===== config.mk =====
export PLATFORM = ihp-sg13g2
export DESIGN_NAME = match_gap_logger
export DESIGN_NICKNAME = d
export VERILOG_FILES = /design/src/rtl/match_gap_logger.sv
export SDC_FILE = /design/constraint.sdc
export NUM_CORES = 1
export LEC_CHECK = 0
export ABC_AREA = 1
export ABC_CLOCK_PERIOD_IN_PS = 4100
export BUFFER_PORTS_ARGS = -buffer_cell sg13g2_buf_1
export CAP_MARGIN = 20
export CORE_MARGIN = 20
export CORE_UTILIZATION = 50
export CTS_CLUSTER_DIAMETER = 50
export DETAILED_ROUTE_END_ITERATION = 6
export PLACE_DENSITY = 0.66
export SETUP_SLACK_MARGIN = 0.2
export SLEW_MARGIN = 20
export SYNTH_ARGS = -nofsm -noshare
export SYNTH_HDL_FRONTEND = slang
export SYNTH_SLANG_ARGS = --single-unit

===== constraint.sdc =====
create_clock -name clk -period 4.1 [get_ports clk]
set_clock_uncertainty 0.2 [all_clocks]
set_input_delay 0.82 -clock clk [delete_from_list [all_inputs] [get_ports clk]]
set_output_delay 0.82 -clock clk [all_outputs]
set_load 0.01 [all_outputs]

===== src/rtl/match_gap_logger.sv =====
// match_gap_logger
//
// Counts match pulses from the pattern detector, times the gap in clock
// cycles between consecutive pulses, and queues those gaps in a small
// show-ahead FIFO that host logic drains with a pop strobe.
//
// Parameters:
//   CNT_W  width of the saturating match counter
//   GAP_W  width of the gap timer and of each FIFO entry
//   DEPTH  FIFO depth in entries (power of two, >= 2)
//
// Ports:
//   clk        sole clock, rising edge
//   rst        asynchronous active-high reset
//   y_in       match pulse, sampled every rising edge
//   clear      synchronous clear, same effect as rst, wins over y_in/rd_en
//   rd_en      pop request for the FIFO head (ignored while empty)
//   match_cnt  saturating number of matches since reset/clear
//   gap_data   FIFO head entry, forced to 0 while empty
//   gap_valid  FIFO not empty
//   fifo_full  FIFO holds DEPTH entries
//   overflow   sticky: a gap was dropped because the FIFO was full

module match_gap_logger #(
    parameter int unsigned CNT_W = 8,
    parameter int unsigned GAP_W = 8,
    parameter int unsigned DEPTH = 4
) (
    input  logic             clk,
    input  logic             rst,
    input  logic             y_in,
    input  logic             clear,
    input  logic             rd_en,
    output logic [CNT_W-1:0] match_cnt,
    output logic [GAP_W-1:0] gap_data,
    output logic             gap_valid,
    output logic             fifo_full,
    output logic             overflow
);

    localparam int unsigned AW = $clog2(DEPTH);
    localparam int unsigned CW = AW + 1;

    localparam logic [GAP_W-1:0] GAP_MAX  = {GAP_W{1'b1}};
    localparam logic [GAP_W-1:0] GAP_ONE  = GAP_W'(1);
    localparam logic [CNT_W-1:0] CNT_MAX  = {CNT_W{1'b1}};
    localparam logic [CNT_W-1:0] CNT_ONE  = CNT_W'(1);
    localparam logic [AW-1:0]    PTR_ONE  = AW'(1);
    localparam logic [CW-1:0]    OCC_ONE  = CW'(1);
    localparam logic [CW-1:0]    OCC_FULL = CW'(DEPTH);

    typedef enum logic [1:0] {
        StIdle,
        StRun,
        StSat
    } state_e;

    state_e             state_q, state_d;
    logic [GAP_W-1:0]   timer_q, timer_d;
    logic [CNT_W-1:0]   match_cnt_q, match_cnt_d;
    logic [AW-1:0]      wr_ptr_q, wr_ptr_d;
    logic [AW-1:0]      rd_ptr_q, rd_ptr_d;
    logic [CW-1:0]      occ_q, occ_d;
    logic               overflow_q, overflow_d;
    logic [GAP_W-1:0]   mem_q [DEPTH];

    logic               push;
    logic [GAP_W-1:0]   push_val;
    logic               pop;
    logic               full;
    logic               wr_en;

    // Gap-timer FSM: the timer holds the number of edges since the last
    // pulse, so its value at the next pulse is exactly the gap.
    always_comb begin
        state_d  = state_q;
        timer_d  = timer_q;
        push     = 1'b0;
        push_val = timer_q;
        unique case (state_q)
            StIdle: begin
                if (y_in) begin
                    timer_d = GAP_ONE;
                    state_d = StRun;
                end
            end
            StRun: begin
                if (y_in) begin
                    push    = 1'b1;
                    timer_d = GAP_ONE;
                end else begin
                    if (timer_q != GAP_MAX) begin
                        timer_d = timer_q + GAP_ONE;
                    end
                    if (timer_d == GAP_MAX) begin
                        state_d = StSat;
                    end
                end
            end
            StSat: begin
                timer_d = GAP_MAX;
                if (y_in) begin
                    push     = 1'b1;
                    push_val = GAP_MAX;
                    timer_d  = GAP_ONE;
                    state_d  = StRun;
                end
            end
            default: begin
                state_d = StIdle;
                timer_d = '0;
            end
        endcase
    end

    // Match counter, FIFO bookkeeping and clear override.
    always_comb begin
        match_cnt_d = match_cnt_q;
        if (y_in && (match_cnt_q != CNT_MAX)) begin
            match_cnt_d = match_cnt_q + CNT_ONE;
        end

        full  = (occ_q == OCC_FULL);
        pop   = rd_en && (occ_q != '0);
        // A pop on the same edge frees the slot, so a full FIFO still accepts.
        wr_en = push && (!full || pop);

        wr_ptr_d   = wr_en ? (wr_ptr_q + PTR_ONE) : wr_ptr_q;
        rd_ptr_d   = pop   ? (rd_ptr_q + PTR_ONE) : rd_ptr_q;
        overflow_d = overflow_q || (push && full && !pop);

        occ_d = occ_q;
        unique case ({wr_en, pop})
            2'b10:   occ_d = occ_q + OCC_ONE;
            2'b01:   occ_d = occ_q - OCC_ONE;
            default: occ_d = occ_q;
        endcase

        if (clear) begin
            match_cnt_d = '0;
            wr_ptr_d    = '0;
            rd_ptr_d    = '0;
            occ_d       = '0;
            overflow_d  = 1'b0;
            wr_en       = 1'b0;
        end
    end

    always_ff @(posedge clk or posedge rst) begin
        if (rst) begin
            state_q     <= StIdle;
            timer_q     <= '0;
            match_cnt_q <= '0;
            wr_ptr_q    <= '0;
            rd_ptr_q    <= '0;
            occ_q       <= '0;
            overflow_q  <= 1'b0;
        end else if (clear) begin
            state_q     <= StIdle;
            timer_q     <= '0;
            match_cnt_q <= match_cnt_d;
            wr_ptr_q    <= wr_ptr_d;
            rd_ptr_q    <= rd_ptr_d;
            occ_q       <= occ_d;
            overflow_q  <= overflow_d;
        end else begin
            state_q     <= state_d;
            timer_q     <= timer_d;
            match_cnt_q <= match_cnt_d;
            wr_ptr_q    <= wr_ptr_d;
            rd_ptr_q    <= rd_ptr_d;
            occ_q       <= occ_d;
            overflow_q  <= overflow_d;
        end
    end

    // Storage needs no reset: the head is masked while the FIFO is empty.
    always_ff @(posedge clk) begin
        if (wr_en) begin
            mem_q[wr_ptr_q] <= push_val;
        end
    end

    assign match_cnt = match_cnt_q;
    assign gap_valid = (occ_q != '0);
    assign gap_data  = gap_valid ? mem_q[rd_ptr_q] : '0;
    assign fifo_full = full;
    assign overflow  = overflow_q;

endmodule


---- Word-level counts from Yosys, hierarchy flattened ----
Memory sizes are Yosys's and may differ from the RTL's.
Cells that the tools add are included.
cells by class
  add/subtract/negate cells ............... 6
  equality and inequality tests ........... 12
  multiplexer cells ....................... 30
  reduce and logical (&&, ||, !) cells .... 18
operators by type and width
  operator               count
  $mux W8                12
  $pmux W8 S3            1
  $add A8 B1 Y8 const B  2
  $mux W2                8
  $ne A8 B8 Y1 const B   2
  $ne A3 B3 Y1 const B   3
  $eq A8 B8 Y1 const B   1
  $mux W1                6
  $pmux W3 S2            1
  $reduce_bool A2 Y1     3
  $reduce_bool A3 Y1     2
  $logic_and A1 B1 Y1    5
  $add A2 B1 Y2 const B  2
  $eq A2 B1 Y1 const B   2
  $eq A2 B2 Y1 const B   2
  $pmux W2 S2            1
  $reduce_or A2 Y1       2
  $add A3 B1 Y3 const B  1
  $eq A3 B3 Y1 const B   1
  $mux W3                1
  $ne A3 B1 Y1 const B   1
  $reduce_and A3 Y1      1
  $sub A3 B1 Y3 const B  1
  $logic_not A1 Y1       2
  2 further kinds        3
word-level totals
  register bits ........................... 26
  memory bits (writable) .................. 32
  logic and storage cells ................. 74
  memories kept ........................... 1
memory list
  memory  words  width  read ports  clocked after memory_dff  write ports  line  text
  mem_q   4      8      1           0                         1            65    logic [GAP_W-1:0] mem_q [DEPTH];

---- Logic depth before layout (Yosys ltp) ----
Gate-level depths: netlist of the first run.
  depth after elaboration ................. 9
  depth in mapped cells ................... 12
  mapped depth without buffers ............ 11

---- Worst setup path after synthesis of the first run ----
Ideal clock, no wire load.
  kind .................................... input to register
  from .................................... input port y_in
  to ...................................... memory mem_q[3][6]
  library setup time ...................... 0.122 ns
  arrival ................................. 1.725 ns
  required time ........................... 3.778 ns
  setup slack ............................. 2.053 ns
  cell stages on the path ................. 9
  cells stage by stage .................... nand3_1 -> buf_4 -> nand2_2 -> and2_2 -> inv_2 -> nor2_2 -> inv_2 -> nor3_2 -> mux2_1
on the way
  word-level cells in the longest chain between the ends .. 6
  elaborated cells on any way between the ends .. 8
  those cells by class .................... 7 x mux; 1 x reduce/logical
RTL lines
  element                        line     text
  start, declared                31       input logic y_in,
  $mux W1                        88, 102
  $mux W1                        --
  $logic_and A1 B1 Y1            126      wr_en = push && (!full || pop);
  $mux W1                        139      if (clear) begin
  $mux W1                        179      if (wr_en) begin
  $mux W1 (not written as such)  180      mem_q[wr_ptr_q] <= push_val;
  end, declared                  65
Several ways; a longest one is shown, not always the timed one.

---- Worst setup path in the final report of the first run ----
  from .................................... register rd_ptr_q[0]
  to ...................................... output port gap_data[4]
on the way
  word-level cells in the longest chain between the ends .. 2
RTL lines
  element                 line  text
  start, declared         62    logic [AW-1:0] rd_ptr_q, rd_ptr_d;
  start signal, assigned  163   rd_ptr_q <= rd_ptr_d;
  start signal, assigned  171   rd_ptr_q <= rd_ptr_d;
  $mem_v2 Z4 W8           --
  $mux W8                 186   assign gap_data = gap_valid ? mem_q[rd_ptr_q] : '0;
  end, declared           35    output logic [GAP_W-1:0] gap_data,
No other way between the ends.

==> results of run 1 <==
==> how the worst max path moves through the flow <==
stage / end / from / cells after the start / slack, ns
final: gap_data[4] / rd_ptr_q[0]$_DFFE_PP0P_ / 6 / 1.80
after floorplan: mem_q[3][6]$_DFFE_PP_ / y_in / 9 / 2.05
after CTS: gap_data[4] / rd_ptr_q[0]$_DFFE_PP0P_ / 6 / 1.78
after detailed placement: mem_q[2][0]$_DFFE_PP_ / y_in / 12 / 1.73
after global routing: gap_data[4] / rd_ptr_q[0]$_DFFE_PP0P_ / 6 / 1.68
after global placement: mem_q[2][4]$_DFFE_PP_ / y_in / 12 / 1.81
==> sequential cells by signal (all words and copies together) (netlist names) <==
signal	cells
mem_q	32
match_cnt	8
timer_q	8
occ_q	3
rd_ptr_q	2
state_q	2
wr_ptr_q	2
overflow	1
==> per-stage QoR <==
| step | total power, uW | setup WS [ns] | util |
|---|---|---|---|
| 6_report | 1540 | 1.80 | 0.594 |
| 5_1_grt | 1610 | 1.68 | 0.594 |
| 3_3_place_gp | 1080 | 1.81 | 0.554 |
| 2_1_floorplan | 1010 | 2.05 | - |
| 4_1_cts | 1550 | 1.78 | 0.594 |
| 3_5_place_dp | 1080 | 1.73 | 0.554 |
==> synth_stat cells <==
cell type	count	area (um2)
a21o_1	3	38.1
a21oi_1	41	372
and2_2	1	10.9
and3_1	1	12.7
buf_1	7	50.8
buf_4	1	14.5
buf_8	2	47.2
dfrbpq_1	58	2840
inv_1	50	272
inv_2	2	14.5
inv_8	1	18.1
mux2_1	16	290
nand2_1	57	414
nand2_2	2	21.8
nand2b_1	1	9.07
nand3_1	13	118
nand3b_1	2	25.4
nand4_1	4	43.5
nor2_1	19	138
nor2_2	4	43.5
nor2b_1	3	27.2
nor3_1	9	81.6
nor3_2	4	65.3
o21ai_1	53	481
or2_1	1	9.07
tiehi	1	7.26
xnor2_1	3	43.5
==> cell type report <==
type	count	area (um2)	area share
clock buffers	17	392	0.0618
clock inverters	6	32.7	0.00515
inverters	53	305	0.0480
multi-input cells	237	2240	0.354
flip-flops and latches	58	2840	0.448
tie cells	32	232	0.0366
repair buffers	41	298	0.0469
==> power by group through the flow <==
stage	combinational, uW	clock [uW]	sequential, uW
after floorplan	146	0	865
after global placement	208	0	871
after detailed placement	211	0	873
after CTS	212	475	865
after global routing	238	500	869
final	209	464	864
==> critical path, cell delays in order (launching register included) <==
cell and delay [ns]:
dfrbpq_1 0.21, buf_1 0.18, buf_1 0.19, a21oi_1 0.11, o21ai_1 0.07, a21oi_1 0.09, buf_1 0.10
==> metal layers <==
layer	vias up	routed length, um
Metal2	1142	4930
Metal1	1369	-
Metal4	0	346
Metal3	63	4040
Metal5	-	0
==> cell families (layout without fill, tap and decap cells) <==
family	Yosys count	in the layout	share of synthesized area
AND/OR/NAND/NOR	121	121	0.185
AO/OA/AOI/OAI	97	97	0.162
buffers and inverters	63	117	0.0757
flip-flops	58	58	0.516
multiplexers	16	16	0.0527
XOR/XNOR	3	3	0.00790
other	1	32	0.00132
==> flow_metrics.env, run 1 <==
export IMPL_status="finished, violations left"
export IMPL_violations="max-fanout violations"
export IMPL_ir_drop_v=0.00289
export IMPL_io_buffers=23
export IMPL_holdPathEnd="mem_q[1][0]$_DFFE_PP_"
export IMPL_reg2regPathDepth=11
export IMPL_gr_max_usage_layer="Metal2"
export IMPL_antenna_found_initial=0
export IMPL_worstSetupPathType="reg -> out"
export IMPL_clkTransAtPathRegs_ns=0.03
export IMPL_r2r_start="state_q[1]$_DFFE_PP0P_"
export IMPL_fp_row_count=27
export IMPL_fp_dieW_um=145
export IMPL_cp_start_kind="flip-flop"
export IMPL_hold_path_startpoint="mem_q[1][0]$_DFFE_PP_"
export IMPL_period_share=0.561
export IMPL_min_period_ns=2.30
export IMPL_critPathRequiredTime_ns=3.08
export IMPL_combPwrFrac=0.136
export IMPL_final_cell_mix="dfrbpq_1, nand2_1, inv_1"
export IMPL_grt_pass1_wl_mm=15.2
export IMPL_synthToLayoutAreaGrowth_pct=15.1
export IMPL_postCtsHoldBufs=0
export IMPL_metal3_usage=0.0972
export IMPL_drv_fanout=1
export IMPL_fillCellCount=578
export IMPL_dr_total_vias=2574
export IMPL_power_density_nw_per_um2=242
export IMPL_fin_area_um2=6340
export IMPL_worst_hold_path_num_cells=2
export IMPL_arrival_ns=1.28
export IMPL_wirelength_mm=9.31
export IMPL_switching_share=0.209
export IMPL_whs_ns=0.101
export IMPL_finalSetupViolCount=0
export IMPL_postRouteAntennaNets=0
export IMPL_synthDistinctLibCells=27
export IMPL_drtIter0Drc=150
export IMPL_grt_max_degree=17
export IMPL_synth_seq_cells=58
export IMPL_worst_slew_pin_slew_ns=0.485
export IMPL_path_max_fanout=8
export IMPL_min_path_type="reg -> reg"
export IMPL_post_cts_resized=0
export IMPL_avgSynthCellArea_um2=15.3
export IMPL_avgRoutedWirePerCell_um=21.0
export IMPL_final_common_cell="dfrbpq_1"
export IMPL_insertedDiodeCount=0
export IMPL_syn_area_um2=5510
export IMPL_core_area_um2=10700
export IMPL_grt_usage=0.0643
export IMPL_slew_violations=0
export IMPL_dpl_cell_area_um2=5920
export IMPL_r2r_end="mem_q[2][0]$_DFFE_PP_"
export IMPL_synth_warnings=1
export IMPL_dp_hpwl_mm=7.19
export IMPL_regToRegSetupSlack_ns=2.42
export IMPL_postCtsSetupBuffers=0
export IMPL_cts_made_buffers=17
export IMPL_endpoint_kind="output port"
export IMPL_cellLeakagePower_uw=0.302
export IMPL_routabilityCongestion=0.501
export IMPL_drv_cap=0
export IMPL_clock_path_buffers=2
export IMPL_clock_latency_ns=0.34
export IMPL_hold_violations=0
export IMPL_rsz0062_at_grt="false"
export IMPL_fin_nets=445
export IMPL_taps=0
export IMPL_cts_sinks=58
export IMPL_placed_cells=421
export IMPL_slew_headroom=0.807
export IMPL_io_pin_count=24
export IMPL_die_h_um=145
export IMPL_synth_seq_area_share=0.516
export IMPL_die_area_um2=21000
export IMPL_cts_max_level=4
export IMPL_stdcell_count=444
export IMPL_initial_core_util=0.516
export IMPL_switchingPower_uw=321
export IMPL_root_buffer="buf_4"
export IMPL_fin_setup_tns_ns=0
export IMPL_grt_use_metal2=0.169
export IMPL_gr_usage_metal4=0
export IMPL_p_clk_frac=0.302
export IMPL_seqPwrFrac=0.562
export IMPL_drive_gt1_frac=0.0698
export IMPL_overflow=0
export IMPL_max_freq_mhz=434
export IMPL_firstDrtPassIters=4
export IMPL_cts_tree="built"
export IMPL_internal_power_uw=1220
export IMPL_first_global_vias=2515
export IMPL_drt_vias_per_instance=5.80
export IMPL_syn_inst=359
export IMPL_drc_errors=0
Note: power is estimated with default switching activity, not from simulation.
==> run 2: changes to the inputs <==
--- a/config.mk
+++ b/config.mk
@@ -6,7 +6,7 @@
 export NUM_CORES = 1
 export LEC_CHECK = 0
 export ABC_AREA = 1
-export ABC_CLOCK_PERIOD_IN_PS = 4100
+export ABC_CLOCK_PERIOD_IN_PS = 2200
 export BUFFER_PORTS_ARGS = -buffer_cell sg13g2_buf_1
 export CAP_MARGIN = 20
 export CORE_MARGIN = 20
==> constraint.sdc (replaced) <==
create_clock -name clk -period 2.2 [get_ports clk]
set_clock_uncertainty 0.2 [all_clocks]
set_input_delay 0.44 -clock clk [delete_from_list [all_inputs] [get_ports clk]]
set_output_delay 0.44 -clock clk [all_outputs]
set_load 0.01 [all_outputs]
==> run 2 against run 1 <==
Net effect: the flow still finishes with violations (max-fanout violations); wire length rose by 1.6%; register-to-register slack got worse by 1.8 ns; final cell count rose by 0.68%; critical path type unchanged; largest cell class unchanged.
==> flow_metrics.env, run 2 (synthesis gave the netlist of run 1 again) <==
export IMPL_status="finished, violations left"
export IMPL_violations="max-fanout violations"
export IMPL_regToRegSetupSlack_ns=0.59
export IMPL_drive_gt1_frac=0.0805
export IMPL_worstSetupPathType="reg -> out"
export IMPL_drt_vias_per_instance=5.86
export IMPL_fp_dieW_um=145
export IMPL_holdPathEnd="match_cnt[7]$_DFFE_PP0P_"
export IMPL_synthToLayoutAreaGrowth_pct=15.8
export IMPL_fin_util=0.598
export IMPL_dp_hpwl_mm=7.17
export IMPL_clkTransAtPathRegs_ns=0.03
export IMPL_finalSetupViolCount=0
export IMPL_initial_core_util=0.516
export IMPL_drtIter0Drc=111
export IMPL_wirelength_mm=9.46
export IMPL_overflow=0
export IMPL_cp_slowest_stage_delay_ns=0.21
export IMPL_period_share=0.824
export IMPL_clock_path_buffers=2
export IMPL_fp_row_count=27
export IMPL_wl_metal2_mm=4.85
export IMPL_wl_metal4_um=426
export IMPL_insertedDiodeCount=0
export IMPL_max_freq_mhz=551
export IMPL_hold_violations=0
export IMPL_cp_start_kind="flip-flop"
export IMPL_final_common_cell="dfrbpq_1"
export IMPL_postCtsSetupBuffers=0
export IMPL_avgRoutedWirePerCell_um=21.2
export IMPL_r2r_start="match_cnt[0]$_DFFE_PP0P_"
export IMPL_hold_path_startpoint="match_cnt[7]$_DFFE_PP0P_"
export IMPL_min_period_ns=1.81
export IMPL_cellLeakagePower_uw=0.299
export IMPL_postCtsHoldBufs=0
export IMPL_crit_slowest_cell="dfrbpq_1"
export IMPL_largest_reg_flops=32
export IMPL_firstDrtPassIters=4
export IMPL_min_path_type="reg -> reg"
export IMPL_cts_made_buffers=17
export IMPL_postRouteAntennaNets=0
export IMPL_die_h_um=145
export IMPL_regMostFlops="mem_q"
export IMPL_first_global_vias=2659
export IMPL_antenna_found_initial=0
export IMPL_clock_latency_ns=0.33
export IMPL_ir_drop_v=0.00323
export IMPL_endpoint_kind="output port"
export IMPL_drc_errors=0
export IMPL_fin_setup_tns_ns=0
export IMPL_grt_max_degree=17
export IMPL_path_buf_inv=3
export IMPL_cts_tree="built"
export IMPL_drv_cap=0
export IMPL_arrival_ns=1.17
export IMPL_core_area_um2=10700
export IMPL_root_buffer="buf_4"
export IMPL_grt_pass1_wl_mm=15.7
export IMPL_routabilityCongestion=0.499
export IMPL_reg2regPathDepth=8
export IMPL_r2r_end="match_cnt[5]$_DFFE_PP0P_"
export IMPL_metal3_length_mm=4.17
export IMPL_cts_sinks=58
export IMPL_worst_hold_path_num_cells=2
export IMPL_taps=0
export IMPL_slew_violations=0
export IMPL_critPathRequiredTime_ns=1.56
export IMPL_final_cell_mix="dfrbpq_1, nand2_1, inv_1"
export IMPL_drv_fanout=1
export IMPL_fin_nets=448
export IMPL_path_max_fanout=8
export IMPL_io_pin_count=24
export IMPL_path_cells="inv_1, buf_1, a21oi_1, o21ai_1, a21oi_1, buf_1"
export IMPL_worst_slew_pin_slew_ns=0.459
export IMPL_highest_layer="Metal5"
export IMPL_cts_max_level=4
export IMPL_fin_area_um2=6380
export IMPL_path_delay_family="buffers and inverters"
export IMPL_power_density_nw_per_um2=450
export IMPL_grt_usage=0.0663
export IMPL_die_area_um2=21000
export IMPL_rsz0062_at_grt="false"
export IMPL_dr_total_vias=2619
export IMPL_slew_headroom=0.817
export IMPL_io_buffers=23
export IMPL_dpl_cell_area_um2=5950
export IMPL_post_cts_resized=0
run 2: per-layer routing:
| metal | track usage | up-vias |
|---|---|---|
| Metal1 | - | 1372 |
| Metal4 | 0 | 2 |
| Metal2 | 0.169 | 1175 |
| Metal3 | 0.104 | 70 |
| Metal5 | 0 | - |
run 2: report_power, final:
| group | switching, uW | internal (uW) |
|---|---|---|
| clock | 310 | 555 |
| sequential | 37.9 | 1570 |
| combinational | 253 | 140 |
run 2: worst min-delay path: stages, from the launching register on:
cell	delay, ns
dfrbpq_1	0.19
a21oi_1	0.05
nor2_1	0.03
run 2: stage by stage:
step | instances | setup WS, ns | total power [uW] | hold WS (ns)
floorplan | 390 | 0.533 | 1880 | 0.0795
global placement | 424 | 0.404 | 2010 | 0.0868
detailed placement | 424 | 0.359 | 2020 | 0.0870
CTS | 447 | 0.272 | 2900 | 0.101
global route | 447 | 0.228 | 3010 | 0.119
finish | 447 | 0.386 | 2870 | 0.100
run 2: area by class of cell:
class	instances	area [um2]
flip-flops and latches	58	2840
clock inverters	6	32.7
fillers	580	4300
clock buffers	17	392
multi-input cells	237	2240
tie cells	32	232
inverters	53	305
repair buffers	44	334
run 2: worst max path at each step:
stage                       startpoint               endpoint  slack, ns  cells past startpoint
2_1_floorplan                     y_in  mem_q[3][6]$_DFFE_PP_       0.53                      9
3_3_place_gp                      y_in  mem_q[0][6]$_DFFE_PP_       0.40                      9
3_5_place_dp                      y_in  mem_q[0][7]$_DFFE_PP_       0.36                      9
4_1_cts        rd_ptr_q[0]$_DFFE_PP0P_            gap_data[4]       0.27                      6
5_1_grt           occ_q[0]$_DFFE_PP0P_            gap_data[7]       0.23                      6
6_report       rd_ptr_q[1]$_DFFE_PP0P_            gap_data[0]       0.39                      6
==> run 3: changes to the inputs <==
--- a/config.mk
+++ b/config.mk
@@ -5,8 +5,8 @@
 export SDC_FILE = /design/constraint.sdc
 export NUM_CORES = 1
 export LEC_CHECK = 0
-export ABC_AREA = 1
-export ABC_CLOCK_PERIOD_IN_PS = 2200
+export ABC_AREA = 0
+export ABC_CLOCK_PERIOD_IN_PS = 1850
 export BUFFER_PORTS_ARGS = -buffer_cell sg13g2_buf_1
 export CAP_MARGIN = 20
 export CORE_MARGIN = 20
==> constraint.sdc (replaced) <==
create_clock -name clk -period 1.85 [get_ports clk]
set_clock_uncertainty 0.2 [all_clocks]
set_input_delay 0.37 -clock clk [delete_from_list [all_inputs] [get_ports clk]]
set_output_delay 0.37 -clock clk [all_outputs]
set_load 0.01 [all_outputs]
==> run 3 against run 2 <==
Net effect: the run still ends with max-fanout violations unresolved; die area fell by 0.12%; power up 0.77%; sequential share of layout area increased by 0.30 points; design area decreased by 0.48%; final cell count fell by 19%; worst setup slack worse by 0.13 ns; largest power group unchanged; highest routed layer is now Metal4.
==> flow_metrics.env, run 3 <==
export IMPL_io_buffers=23
export IMPL_power_density_nw_per_um2=455
export IMPL_routabilityCongestion=0.487
export IMPL_drv_fanout=1
export IMPL_fin_nets=363
export IMPL_regMostFlops="mem_q"
export IMPL_avgRoutedWirePerCell_um=23.9
export IMPL_regToRegSetupSlack_ns=0.31
export IMPL_initial_core_util=0.515
export IMPL_combPwrFrac=0.043
export IMPL_switchingPower_uw=446
export IMPL_path_delay_family="multiplexers"
export IMPL_core_area_um2=10700
export IMPL_period_share=0.864
export IMPL_endpoint_kind="output port"
export IMPL_hold_violations=0
export IMPL_grt_usage=0.0594
export IMPL_fillCellCount=556
export IMPL_syn_area_um2=5500
export IMPL_cp_start_kind="flip-flop"
export IMPL_antenna_found_initial=0
export IMPL_critPathRequiredTime_ns=1.28
export IMPL_synth_seq_area_share=0.516
export IMPL_postCtsHoldBufs=0
export IMPL_drv_cap=0
export IMPL_final_cell_mix="dfrbpq_1, buf_1, mux2_1"
export IMPL_cts_sinks=58
export IMPL_fp_row_count=27
export IMPL_fin_setup_tns_ns=0
export IMPL_drc_errors=0
export IMPL_cellLeakagePower_uw=0.305
export IMPL_finalSetupViolCount=0
export IMPL_overflow=0
export IMPL_fin_util=0.595
export IMPL_arrival_ns=1.03
export IMPL_clkTransAtPathRegs_ns=0.03
export IMPL_fp_dieW_um=145
export IMPL_status="finished, violations left"
export IMPL_cts_max_level=4
export IMPL_worst_hold_path_num_cells=2
export IMPL_dr_total_vias=2173
export IMPL_die_h_um=145
export IMPL_grt_max_degree=17
export IMPL_p_clk_frac=0.355
export IMPL_synthToLayoutAreaGrowth_pct=15.4
export IMPL_final_common_cell="dfrbpq_1"
export IMPL_place_ws_ns=0.00762
export IMPL_internal_power_uw=2450
export IMPL_wirelength_mm=8.63
export IMPL_io_pin_count=24
export IMPL_synth_ff_type="dfrbpq_1"
export IMPL_reg2regPathDepth=6
export IMPL_slew_violations=0
export IMPL_switching_share=0.154
export IMPL_clock_path_buffers=2
export IMPL_path_buf_inv=2
export IMPL_whs_ns=0.00627
export IMPL_drtIter0Drc=106
export IMPL_synth_top_area_share=0.516
export IMPL_worstSetupPathType="reg -> out"
export IMPL_yosys_top_cells_count="dfrbpq_1, mux2_1, nor2_1, nand2b_1"
export IMPL_die_area_um2=21000
export IMPL_drt_vias_per_instance=6.00
export IMPL_grt_pass1_wl_mm=14.1
export IMPL_crit_slowest_cell="mux4_1"
export IMPL_first_global_vias=2288
export IMPL_seqPwrFrac=0.602
export IMPL_yosysTopAreaCell="dfrbpq_1"
export IMPL_setup_ws_ns=0.252
export IMPL_cts_made_buffers=17
export IMPL_dp_hpwl_mm=6.39
export IMPL_min_period_ns=1.60
export IMPL_largest_reg_flops=32
export IMPL_synth_most_common_cell="dfrbpq_1"
export IMPL_path_depth=4
export IMPL_min_path_type="in -> reg"
export IMPL_cp_slowest_stage_delay_ns=0.23
export IMPL_postRouteAntennaNets=0
export IMPL_cts_tree="built"
export IMPL_firstDrtPassIters=4
export IMPL_clock_latency_ns=0.33
export IMPL_yosys_top_cells_area="dfrbpq_1, mux2_1, mux4_1"
export IMPL_max_freq_mhz=626
export IMPL_violations="max-fanout violations"
export IMPL_insertedDiodeCount=0
export IMPL_path_max_fanout=8
export IMPL_path_cells="buf_16, mux4_1, and2_1, buf_1"
export IMPL_rsz0062_at_grt="true"
export IMPL_ir_drop_v=0.00409
export IMPL_synthDistinctLibCells=30
export IMPL_root_buffer="buf_4"
export IMPL_worst_slew_pin_slew_ns=0.255
export IMPL_taps=0
export IMPL_slew_headroom=0.898
export IMPL_syn_inst=279
export IMPL_avgSynthCellArea_um2=19.7
export IMPL_drive_gt1_frac=0.0939
export IMPL_synth_seq_cells=58
export IMPL_synth_warnings=1
==> run 3: path summary, 6_finish.rpt <==
check | startpoint | to
setup / recovery | rd_ptr_q[0]$_DFFE_PP0P_ | gap_data[3]
max in group asynchronous | rst | timer_q[3]$_DFFE_PP0P_
min in group asynchronous | rst | state_q[1]$_DFFE_PP0P_
hold / removal | clear | wr_ptr_q[0]$_DFFE_PP0P_
setup reg to reg | state_q[0]$_DFFE_PP0P_ | mem_q[1][3]$_DFFE_PP_
hold reg to reg | match_cnt[6]$_DFFE_PP0P_ | match_cnt[6]$_DFFE_PP0P_
==> run 3: final cells by class <==
class | instances | area, um2 | share of cell area
Sequential cell | 58 | 2850 | 0.448
Multi-Input combinational cell | 192 | 2370 | 0.373
Timing Repair Buffer | 48 | 428 | 0.0674
Tie cell | 32 | 232 | 0.0366
Clock buffer | 17 | 392 | 0.0617
Clock inverter | 6 | 32.7 | 0.00514
Inverter | 9 | 49.0 | 0.00771
==> run 3: kinds of logic (layout without fill, tap and decap cells) <==
logic type,count (synthesis),in the layout,share of synthesized area
other,1,32,0.00132
flip-flops,58,58,0.516
buffers and inverters,28,80,0.0518
AO/OA/AOI/OAI,30,30,0.0554
AND/OR/NAND/NOR,116,116,0.198
XOR/XNOR,5,5,0.0132
multiplexers,41,41,0.164
==> run 3: power by group through the flow <==
stage	logic [uW]	clock network, uW	registers (uW)
2_1_floorplan	96.0	0	1750
3_3_place_gp	115	0	1760
3_5_place_dp	115	0	1760
4_1_cts	118	1050	1740
5_1_grt	136	1100	1740
6_report	123	1030	1740
==> run 3: layer usage <==
metal / vias up / GRT usage / share of wire / wire length, um
Metal3: 16 / 0.0999 / 0.46 / 3980
Metal5: - / 0 / 0 / 0
Metal4: 0 / 0 / 0.011 / 94
Metal2: 978 / 0.142 / 0.53 / 4560
Metal1: 1179 / - / - / -
==> run 3: timing repair <==
item,4_1_cts,5_1_grt
pin swaps,2,2
gates resized for setup,5,11
setup buffers,2,2
endpoints found under the setup margin,17,18
==> run 3: through the flow <==
step	power, uW	std cells	area, um2
floorplan	1850	310	5730
global placement	1870	335	5820
detailed placement	1870	335	5820
CTS	2910	360	6280
global route	2980	362	6350
finish	2890	362	6350
